--- config.mk ---
export PLATFORM = asap7
export DESIGN_NAME = row_feeder_buffer
export DESIGN_NICKNAME = d
export VERILOG_FILES = /design/src/rtl/row_feeder_buffer.sv
export SDC_FILE = /design/constraint.sdc
export NUM_CORES = 1
export LEC_CHECK = 0
export BUFFER_PORTS_ARGS = -buffer_cell BUFx2_ASAP7_75t_R
export CORE_MARGIN = 1.2
export CORE_UTILIZATION = 50
export CORNER = TC
export DETAILED_ROUTE_END_ITERATION = 10
export PLACE_DENSITY = 0.71
export SLEW_MARGIN = 5
export SYNTH_ARGS = -nofsm -noshare
export SYNTH_HDL_FRONTEND = slang
export SYNTH_SLANG_ARGS = --single-unit
--- constraint.sdc ---
# times in ps, capacitances in fF
create_clock -name clk -period 414 [get_ports clk]
set_clock_uncertainty 20 [all_clocks]
set_input_delay 41.4 -clock clk [delete_from_list [all_inputs] [get_ports clk]]
set_output_delay 41.4 -clock clk [all_outputs]
set_load 2 [all_outputs]
--- src/rtl/row_feeder_buffer.sv ---
// Row-oriented FIFO feeding the PE array: buffers upstream words and hands
// out whole rows through the controller's data_rdy/read_en handshake.
module row_feeder_buffer #(
  parameter int DATA_WIDTH = 16,
  parameter int DEPTH      = 32,
  parameter int ROW_WORDS  = 16
) (
  input  logic                         clk,
  input  logic                         rst_n,
  input  logic                         s_valid_i,
  input  logic [DATA_WIDTH-1:0]        s_data_i,
  output logic                         s_ready_o,
  input  logic                         flush_i,
  output logic                         data_rdy_o,
  input  logic                         read_en_i,
  output logic [DATA_WIDTH-1:0]        data_o,
  output logic                         data_vld_o,
  output logic                         row_done_o,
  output logic                         underflow_o,
  output logic [$clog2(DEPTH+1)-1:0]   level_o
);

  localparam int AW  = $clog2(DEPTH);
  localparam int CW  = $clog2(DEPTH + 1);
  localparam int RCW = $clog2(ROW_WORDS + 1);

  localparam logic [CW-1:0]  DEPTH_CNT = CW'(DEPTH);
  localparam logic [CW-1:0]  ROW_CNT   = CW'(ROW_WORDS);
  localparam logic [RCW-1:0] LAST_CNT  = RCW'(ROW_WORDS - 1);

  typedef enum logic [1:0] {S_WAIT, S_RDY, S_BURST} state_t;

  state_t                  state;
  logic [AW-1:0]           wr_ptr;
  logic [AW-1:0]           rd_ptr;
  logic [CW-1:0]           count;
  logic [CW-1:0]           count_next;
  logic [RCW-1:0]          rd_cnt;
  logic [DATA_WIDTH-1:0]   mem [DEPTH];

  logic wr_fire;
  logic rd_fire;
  logic row_end;

  assign s_ready_o  = (count != DEPTH_CNT);
  assign data_rdy_o = (state != S_WAIT);
  assign level_o    = count;

  assign wr_fire = s_valid_i & s_ready_o;
  assign rd_fire = read_en_i & (state != S_WAIT);

  // A single-word row completes on the arming pop itself.
  assign row_end = rd_fire &
                   (((state == S_BURST) && (rd_cnt == LAST_CNT)) ||
                    ((state == S_RDY) && (ROW_WORDS == 1)));

  always_comb begin
    count_next = count;
    if (wr_fire && !rd_fire)      count_next = count + CW'(1);
    else if (rd_fire && !wr_fire) count_next = count - CW'(1);
  end

  // NOTE: storage has no reset; the pointers and count alone define which
  // entries are valid, so clearing the array would only cost logic.
  always_ff @(posedge clk) begin
    if (rst_n && !flush_i && wr_fire) mem[wr_ptr] <= s_data_i;
  end

  always_ff @(posedge clk) begin
    if (!rst_n) begin
      state       <= S_WAIT;
      wr_ptr      <= '0;
      rd_ptr      <= '0;
      count       <= '0;
      rd_cnt      <= '0;
      data_o      <= '0;
      data_vld_o  <= 1'b0;
      row_done_o  <= 1'b0;
      underflow_o <= 1'b0;
    end else if (flush_i) begin
      // Same as reset except the last delivered word stays on data_o.
      state       <= S_WAIT;
      wr_ptr      <= '0;
      rd_ptr      <= '0;
      count       <= '0;
      rd_cnt      <= '0;
      data_vld_o  <= 1'b0;
      row_done_o  <= 1'b0;
      underflow_o <= 1'b0;
    end else begin
      if (wr_fire) wr_ptr <= wr_ptr + AW'(1);
      if (rd_fire) begin
        data_o <= mem[rd_ptr];
        rd_ptr <= rd_ptr + AW'(1);
      end
      data_vld_o <= rd_fire;
      row_done_o <= row_end;
      count      <= count_next;
      if ((state == S_WAIT) && read_en_i) underflow_o <= 1'b1;

      case (state)
        S_WAIT: begin
          if (count >= ROW_CNT) state <= S_RDY;
        end
        S_RDY, S_BURST: begin
          if (rd_fire) begin
            if (row_end) begin
              rd_cnt <= '0;
              state  <= (count_next >= ROW_CNT) ? S_RDY : S_WAIT;
            end else begin
              // rd_cnt is zero in RDY, so this also arms the first pop.
              rd_cnt <= rd_cnt + RCW'(1);
              state  <= S_BURST;
            end
          end
        end
        default: state <= S_WAIT;
      endcase
    end
  end

endmodule

==> results of run 1 <==
-- cell usage after synthesis, types with 22 or more instances --
library cell  number  share of area [%]
NAND2x1          606                 14
NOR2x1           327                7.8
AO33x2            64                2.6
OA211x2          146                4.7
OA21x2           212                5.9
BUFx2            231                4.6
INVx1            170                2.0
OR4x1             70                2.0
BUFx3             23               0.55
DFFHQNx1         554                 44
AO21x1           325                7.8
AND2x2            22               0.53
-- metal layers --
layer | share of wire, % | track usage [%] | vias to the layer above
M5 | 1.2 | 0.876 | 4
M1 | - | - | 9303
M7 | 0.19 | 0.484 | -
M4 | 9.1 | 1.15 | 107
M3 | 49 | 21.3 | 1279
M2 | 40 | 25.1 | 13334
M6 | 0.20 | 0.382 | 2
-- timing repair --
action	CTS	global route
resized for setup	0	1
hold buffers	35	0
endpoints found under the setup margin	0	5
endpoints found under the hold margin	465	0
setup buffers	0	2
-- stage by stage --
step	TNS [ps]	cells	setup WS, ps	total power (uW)
3_3_place_gp	0	2956	39.4	2000
5_1_grt	0	3042	13.8	3110
6_report	-5.35	3042	-4.44	3050
3_5_place_dp	0	2956	34.2	2010
2_1_floorplan	0	2846	64.9	1980
4_1_cts	0	3040	28.3	3060
-- worst paths after layout --
path	start	end	slack, ps
worst max-delay path	rd_ptr[0]	data_o[6]	-4
worst min-delay path	s_data_i[0]	mem[0][0]	-1
worst max register to register	rd_ptr[0]	data_o[6]	-4
worst min register to register	mem[15][7]	mem[15][7]	46
-- area by class of cell --
cell class | instances | share of cell area (%)
clock buffer | 40 | 2.76
tap | 248 | 1.90
clock inverter | 9 | 0.211
sequential | 554 | 42.5
inverter | 170 | 1.97
timing repair buffer | 158 | 4.13
multi-input combinational | 1863 | 46.6
-- power by group through the flow --
stage | Sequential [uW] | Combinational, uW | Clock (uW)
6_report | 1730 | 229 | 1090
5_1_grt | 1730 | 241 | 1140
2_1_floorplan | 1780 | 201 | 0
3_3_place_gp | 1780 | 218 | 0
4_1_cts | 1730 | 228 | 1090
3_5_place_dp | 1790 | 221 | 0
-- sequential cells by signal (all words and copies together) (netlist names), 2 cells and up --
register and flops:
state 2, rd_ptr 5, level_o 6, mem 512, rd_cnt 5, wr_ptr 5, data_o 16
-- kinds of logic (layout without fill, tap and decap cells) --
kind of cell | Yosys count | count (layout) | synth area share [%]
buffers and inverters | 429 | 377 | 7.39
AO/OA/AOI/OAI | 753 | 753 | 21.1
XOR/XNOR | 15 | 15 | 0.658
AND/OR/NAND/NOR | 1094 | 1094 | 26.6
flip-flops | 554 | 554 | 44.2
adder cells (fa/ha/maj) | 1 | 1 | 0.0359
-- worst max-delay path, stage by stage (launching register included) --
cell and delay [ps]:
DFFHQNx3 79, INVx5 27, BUFx24 36, NAND2x1 19, AO33x2 45, OR4x1 49
AND4x1 24, OA211x2 30
==> metrics.md, run 1 <==
| Metric | Value |
|---|---|
| Seq/Total Area, Yosys | between 40% and 50% |
| Die width | between 20 and 30 um |
| Clock tree buffer depth | 3 |
| Worst EP arrival | between 400 and 500 ps |
| Cell area after synthesis | 366 um2 |
| Routed length on M4 | 687 um |
| Mapped Nets | 2,867 |
| Final wirelength | 7530 um |
| Routability cong. | 0.553 |
| Main synth FF type | DFFHQNx1 |
| Share of cells above drive strength 1 | 24.7% |
| Clock power frac | around 36% |
| Final Setup Violations | 2 |
| Fin Hold WS | -1.23 ps |
| Initial DRC Count | a little under 600 |
| Placed Area | 366 um2 |
| Failing checks | hold timing, setup timing |
| Fin. Hold Viols | 5 |
| FFs w/ async S/R, synth | 0% |
| Final HPWL DP | 4810 um |
| Clk slew on worst S/H paths | roughly 21 ps |
| Worst-Skew Late Latency | 103 ps |
| Chip Height | 29.4 um |
| HP Class | input pin to flip-flop |
| Register area | about 160 um2 |
| Synth Area per Inst | 0.128 um2 |
| Worst Hold Depth | 3 |
| Fmax achieved | 2390 MHz |
| Wire length on M2 | between 3000 and 4000 um |
| Post-layout util | 52.7% |
| CP Max Fanout | 80 |
| Clock sinks | ~550 |
| M3 WL | 3720 um |
| Post-route setup slack | -4.44 ps |
| Total congestion overflow | 0 |
| Part of the power in combinational logic | 7.5% |
| Initial Util | 50.7% |
| Most frequent cells in the layout | NAND2x1 (606), DFFHQNx1 (553), NOR2x1 (327) |
| Reg2reg path depth | 7 |
| #FFs+latches synth | between 500 and 600 |
| Vias in the first global route | 21,630 |
| Most common cell after layout, fill and taps aside | NAND2x1 |
| Fill cell count | 3,460 |
| Ant. Diodes | 0 |
| CORE AREA | about 720 um2 |
| Routed len/inst | 2.48 um |
| Psw | 705 uW |
| Worst-Margin Slew | 237 ps |
| Peak VDD IR | ~3.6 mV |
| Cell Rows | 99 |
| GRT Total Usage | 10.1% |
| IO Port Bufs | 47 |
| Detailed-route via count | 24,029 |
| Run status | finished with violations |
| Design Area, Final | ~380 um2 |
| Final ANT Viol Nets | 0 |
| Cells after Synth | roughly 2,800 |
| Root Buffer | BUFx8 |
| WS Path Type | flip-flop to flip-flop |
| CTS tree | done |
| Synth warn | 1 |
| CTS buffer count | 29 |
| CP Launch Type | flip-flop |
| DRT Pass-1 Iters | 4 |
| Area growth, synth to finish | 4.04% |
| Sequential share of power | 56.8% |
| Sw Share | between 20% and 30% |
| Fin crit period | ~420 ps |
| Worst setup EP type | flip-flop |
| Int Pwr | 2350 uW |
| Multi-input logic area | 177 um2 |
| Relative slew slack | 25.8% |
| Pin count of the biggest net entering global routing | 81 |
| Global-route wire length before repair | around 12,000 um |
| Count of cell types in the netlist | 30 |
| PD cells | between 8000 and 9000 nW/um2 |
| Part of the cycle the worst path needs | 101% |
| Worst Path Required | 485 ps |
| Lkg Pwr | 0.370 uW |
| IO Pins | 48 |
| Avg Vias per Cell | 7.90 |
| Unrepaired setup endpoints after global routing | false |
| DRC Markers | 0 |
| Final Max Tran Viols | 0 |
| Max-cap check violation count | 0 |
| Nets | about 2,800 |
| Die ar. | 867 um2 |
| H-tree Lvls | 1 |
Power figures use the tool's default switching activity.
==> run 2, diff against run 1 <==
CORE_UTILIZATION = 25   (was 50)
PLACE_DENSITY = 0.44   (was 0.71)
==> metrics.md, run 2 (same netlist as run 1, synthesis figures left out) <==
| Metric | Value |
|---|---|
| Run status | finished clean |
| Relative slew slack | 37.9% (+12 points) |
| Placed Area | 371 um2 (+1.2%) |
| Cell Rows | 141 (+42%) |
| CP max stage cell | DFFHQNx1 |
| CP Max Fanout | 22 (-73%) |
| Fmax achieved | 2580 MHz (+7.9%) |
| Vias in the first global route | 21,027 (-2.8%) |
| Layout Cells excl Fill | 3,152 (+3.6%) |
| Place WS | 33.0 ps (-1.12 ps) |
| Ant. Diodes | 0 (unchanged) |
| Share of cells above drive strength 1 | 24.9% (+0.13 points) |
| Final Max Tran Viols | 0 (unchanged) |
| Root Buffer | BUFx8 |
| Nets | 2,798 (+0.036%) |
| Fin. Hold Viols | 0 (-5) |
| Die ar. | 1650 um2 (+91%) |
| Placed cell count | 3,079 (+4.2%) |
| Peak VDD IR | 3.18 mV (-11%) |
| DRT Pass-1 Iters | 4 (unchanged) |
| Crit. Startpoint | level_o[3] |
| Most frequent cells in the layout | NAND2x1 (606), DFFHQNx1 (553), NOR2x1 (327) |
| Area growth, synth to finish | 5.62% |
| CTS tree | done |
| Routed length on M4 | 391 um (-43%) |
| Reg2Reg Launch Point | level_o[3] |
| HP Start | s_data_i[10] |
| Worst Path Required | 470 ps (-15 ps) |
| Initial DRC Count | 481 (-19%) |
| Number of setup buffers added after CTS | 0 (unchanged) |
| H-tree Lvls | 2 (+1) |
| Final ANT Viol Nets | 0 (unchanged) |
| Most common cell after layout, fill and taps aside | NAND2x1 |
| Initial Util | 25.2% (-26 points) |
| Die width | 40.6 um (+38%) |
| Total congestion overflow | 0 (unchanged) |
| Slowest cell delay on critical path | 63 ps (-16 ps) |
| Crit-path cells | AND4x2 -> AO31x2 -> OR4x1 -> OR4x2 -> BUFx3 -> NAND2x1 -> OA21x2 |
| IO Port Bufs | 47 (unchanged) |
| Avg Vias per Cell | 7.56 (-4.2%) |
| Clk slew on worst S/H paths | 16 ps (-5 ps) |
| M3 WL | 4410 um (+19%) |
| Part of the cycle the worst path needs | 93.7% (-7.4 points) |
| Final wirelength | 9300 um (+23%) |
| Final Setup Violations | 0 (-2) |
| Post-layout util | 26.6% (-26 points) |
| Global-route wire length before repair | 13,300 um (+15%) |
| Routability cong. | 0.546 (-1.2%) |
| Clock tree buffer depth | 3 (unchanged) |
| DRC Markers | 0 (unchanged) |
| Worst-Skew Late Latency | 96 ps (-6 ps) |
| Unrepaired setup endpoints after global routing | false |
| Chip Height | 40.6 um (+38%) |
| Clock sinks | 554 (unchanged) |
| Post-route setup slack | 26.1 ps (+30.5 ps) |
| Routed len/inst | 2.95 um (+19%) |
| Biggest register | mem |
| PD cells | 8400 nW/um2 (+4.6%) |
| Design Area, Final | 386 um2 (+1.5%) |
| Max-cap check violation count | 0 (unchanged) |
| Fin crit period | 388 ps (-30.5 ps) |
| Max reg flops | 512 (unchanged) |
| CP Launch Type | flip-flop |
| Fill cell count | 6,380 (+84%) |
| Final HPWL DP | 5760 um (+20%) |
| GRT Total Usage | 6.52% (-3.6 points) |
| Worst-Margin Slew | 199 ps (-38.5 ps) |
| WS Path Type | flip-flop to flip-flop |
| Worst EP arrival | 443 ps (-46 ps) |
| Pin count of the biggest net entering global routing | 75 (-7.4%) |
| CORE AREA | 1450 um2 (+100%) |
| HP Class | input pin to flip-flop |
| Lkg Pwr | 0.376 uW (+1.4%) |
| Detailed-route via count | 23,843 (-0.77%) |
| Worst setup EP type | flip-flop |
| IO Pins | 48 (unchanged) |
| Post-CTS resize count | 0 (unchanged) |
| Setup TNS | 0 ps (+5.35 ps) |
| CTS buffer count | 34 (+17%) |
| Wire length on M2 | 4360 um (+45%) |
[run 2: cell types whose count changed in the layout (fill, tap and decap cells not counted), moves of 2 or more]
cell	previous run	this run
BUFx16f	26	32
BUFx8	3	5
BUFx3	36	50
INVx3	6	1
BUFx10	6	9
BUFx4f	2	11
BUFx2	87	64
INVx5	2	0
BUFx24	3	1
BUFx6f	35	38
[run 2: stage by stage]
| step | hold slack (ps) | total power [uW] |
|---|---|---|
| 2_1_floorplan | 29.6 | 1980 |
| 3_3_place_gp | 45.2 | 2010 |
| 3_5_place_dp | 45.2 | 2010 |
| 4_1_cts | 0.206 | 3270 |
| 5_1_grt | 1.74 | 3330 |
| 6_report | 4.92 | 3240 |
[run 2: worst paths after layout]
path,to,slack [ps],cells after the start
hold / removal,mem[5][10],5,2
hold reg to reg,mem[4][1],45,2
setup / recovery,mem[28][10],26,7
setup reg to reg,mem[28][10],26,7
[run 2: final cells by class]
class | instances | area, um2 | area share, %
flip-flops and latches | 554 | 162 | 41.8
repair buffers | 154 | 15.5 | 4.01
clock inverters | 2 | 0.481 | 0.125
well taps | 353 | 10.3 | 2.67
clock buffers | 56 | 13.8 | 3.57
multi-input cells | 1863 | 177 | 45.9
inverters | 170 | 7.48 | 1.94
[run 2: critical path: cells and delay by family (launching register included)]
family	cells	cell delay [ps]
compound gates	2	56
buf+inv	1	41
flops	1	63
simple gates	4	176
[run 2: what timing repair did]
item,CTS,global route
hold buffers,14,1
setup endpoints to repair,0,0
endpoints found under the hold margin,41,2
[run 2: routing by layer]
layer  vias to the layer above  GRT usage (%)  part of all wire [%]
M1                        9309              -                     -
M2                       13724           16.5                    47
M3                         714           13.2                    47
M4                          96          0.924                   4.2
M5                           0          0.856                   1.4
M6                           0              0                     0
M7                           -              0                     0
[run 2: power by group]
| group | internal [uW] | switching [uW] |
|---|---|---|
| Sequential | 1680 | 56.7 |
| Combinational | 128 | 103 |
| Clock | 689 | 587 |
| Total | 2500 | 747 |
==> run 3, diff against run 2 <==
CORE_MARGIN = not set   (was 1.2)
CTS_CLUSTER_SIZE = 8   (was not set)
MAX_ROUTING_LAYER = M5   (was not set)
==> metrics.md, run 3 (same netlist as run 1, synthesis figures left out) <==
| Metric | Value |
|---|---|
| Run status | finished clean |
| Chip Height | 40.2 um (-0.98%) |
| Fill cell count | 6,438 (+0.91%) |
| Clk slew on worst S/H paths | 10 ps (-6 ps) |
| Worst-Margin Slew | 216 ps (+17.5 ps) |
| Initial DRC Count | 509 (+5.8%) |
| Clock tree buffer depth | 3 (unchanged) |
| Final Setup Violations | 0 (unchanged) |
| CTS tree | done |
| Relative slew slack | 32.4% (-5.5 points) |
| Nets | 2,859 (+2.2%) |
| M3 WL | 4350 um (-1.4%) |
| Max reg flops | 512 (unchanged) |
| Final HPWL DP | 5730 um (-0.46%) |
| PD cells | 9970 nW/um2 (+19%) |
| Avg Vias per Cell | 7.57 (+0.12%) |
| CORE AREA | 1450 um2 (unchanged) |
| Root Buffer | BUFx8 |
| CTS buffer count | 79 (+130%) |
| Final wirelength | 9310 um (+0.19%) |
| Initial Util | 25.2% (unchanged) |
| Number of setup buffers added after CTS | 0 (unchanged) |
| Max-cap check violation count | 0 (unchanged) |
| Ant. Diodes | 0 (unchanged) |
| Global-route wire length before repair | 13,400 um (+1.0%) |
| Setup TNS | 0 ps (unchanged) |
| HP Class | input pin to flip-flop |
| Die ar. | 1620 um2 (-2.0%) |
| GRT Total Usage | 8.81% (+2.3 points) |
| Vias in the first global route | 21,571 (+2.6%) |
| Die width | 40.2 um (-0.98%) |
| H-tree Lvls | 3 (+1) |
| Design Area, Final | 400 um2 (+3.6%) |
| Lkg Pwr | 0.399 uW (+6.2%) |
| Worst EP arrival | 464 ps (+21 ps) |
| IO Port Bufs | 47 (unchanged) |
| Routed len/inst | 2.91 um (-1.4%) |
| CP Launch Type | flip-flop |
| Share of cells above drive strength 1 | 26.2% (+1.3 points) |
| Total congestion overflow | 0 (unchanged) |
| DRC Markers | 0 (unchanged) |
| WS Path Type | flip-flop to flip-flop |
| Unrepaired setup endpoints after global routing | false |
| Most common cell after layout, fill and taps aside | NAND2x1 |
| Part of the cycle the worst path needs | 95.6% (+1.9 points) |
| Worst-Skew Late Latency | 101 ps (+5 ps) |
| Worst Path Required | 483 ps (+13 ps) |
| Worst setup EP type | flip-flop |
| Post-layout util | 27.5% (+0.95 points) |
| Routability cong. | 0.582 (+6.6%) |
| Wire length on M2 | 4380 um (+0.37%) |
| Fin crit period | 396 ps (+7.81 ps) |
| Peak VDD IR | 3.67 mV (+15%) |
| DRT Pass-1 Iters | 4 (unchanged) |
| CP Max Fanout | 83 (+280%) |
| Final Max Tran Viols | 0 (unchanged) |
| Area growth, synth to finish | 9.39% |
| Most frequent cells in the layout | NAND2x1 (606), DFFHQNx1 (553), NOR2x1 (327) |
| Routed length on M4 | 428 um (+9.5%) |
| Final ANT Viol Nets | 0 (unchanged) |
| Fmax achieved | 2530 MHz (-2.0%) |
| Biggest register | mem |
| Cell Rows | 141 (unchanged) |
| Pin count of the biggest net entering global routing | 103 (+37%) |
| Detailed-route via count | 24,258 (+1.7%) |
| Fin. Hold Viols | 0 (unchanged) |
| IO Pins | 48 (unchanged) |
| Placed Area | 372 um2 (+0.25%) |
| Clock sinks | 554 (unchanged) |
-- run 3: through the flow --
stage / cells / total power (uW) / hold slack, ps / worst slack, ps
6_report: 3203 / 3990 / 7.68 / 18.3
5_1_grt: 3203 / 4090 / 5.16 / 13.8
4_1_cts: 3203 / 4020 / 1.48 / 34.6
3_5_place_dp: 3083 / 2010 / 45.3 / 40.4
3_3_place_gp: 3083 / 2010 / 45.3 / 42.9
2_1_floorplan: 2846 / 1980 / 29.6 / 64.9
-- run 3: final timing paths --
path	from	depth (start not counted)	slack [ps]	to
worst min register to register	mem[23][11]	2	46	mem[23][11]
worst max-delay path	rd_ptr[0]	5	18	data_o[15]
worst min-delay path	s_data_i[5]	2	8	mem[22][5]
worst max register to register	rd_ptr[0]	5	18	data_o[15]
-- run 3: layout make-up --
type	instances	area, um2	share of cell area (%)
clock inverter	4	0.773	0.193
timing repair buffer	170	17.3	4.32
inverter	170	7.48	1.87
clock buffer	89	25.5	6.37
sequential	554	162	40.4
tap	353	10.3	2.57
multi-input combinational	1863	177	44.3
-- run 3: metal layers --
| metal | share of wire [%] | vias up | track usage (%) |
|---|---|---|---|
| M6 | 0 | 0 | - |
| M3 | 47 | 763 | 13.3 |
| M7 | 0 | - | - |
| M4 | 4.6 | 156 | 1.23 |
| M1 | - | 9421 | - |
| M5 | 1.7 | 0 | 1.10 |
| M2 | 47 | 13918 | 17.3 |
-- run 3: power by group --
group	internal, uW	switching [uW]	leakage, uW
sequential	1690	57.2	0.121
combinational	129	103	0.237
clock	1290	712	0.0408
-- run 3: worst max-delay path: stages, from the launching register on --
cell	delay, ps
DFFHQNx3	85
BUFx10	44
OA211x2	74
OR4x1	44
AND4x1	21
OA211x2	31
-- run 3: timing repair --
item / 4_1_cts / 5_1_grt
setup endpoints to repair: 0 / 6
resized for setup: 0 / 0
hold buffers: 27 / 0
endpoints found under the hold margin: 187 / 0
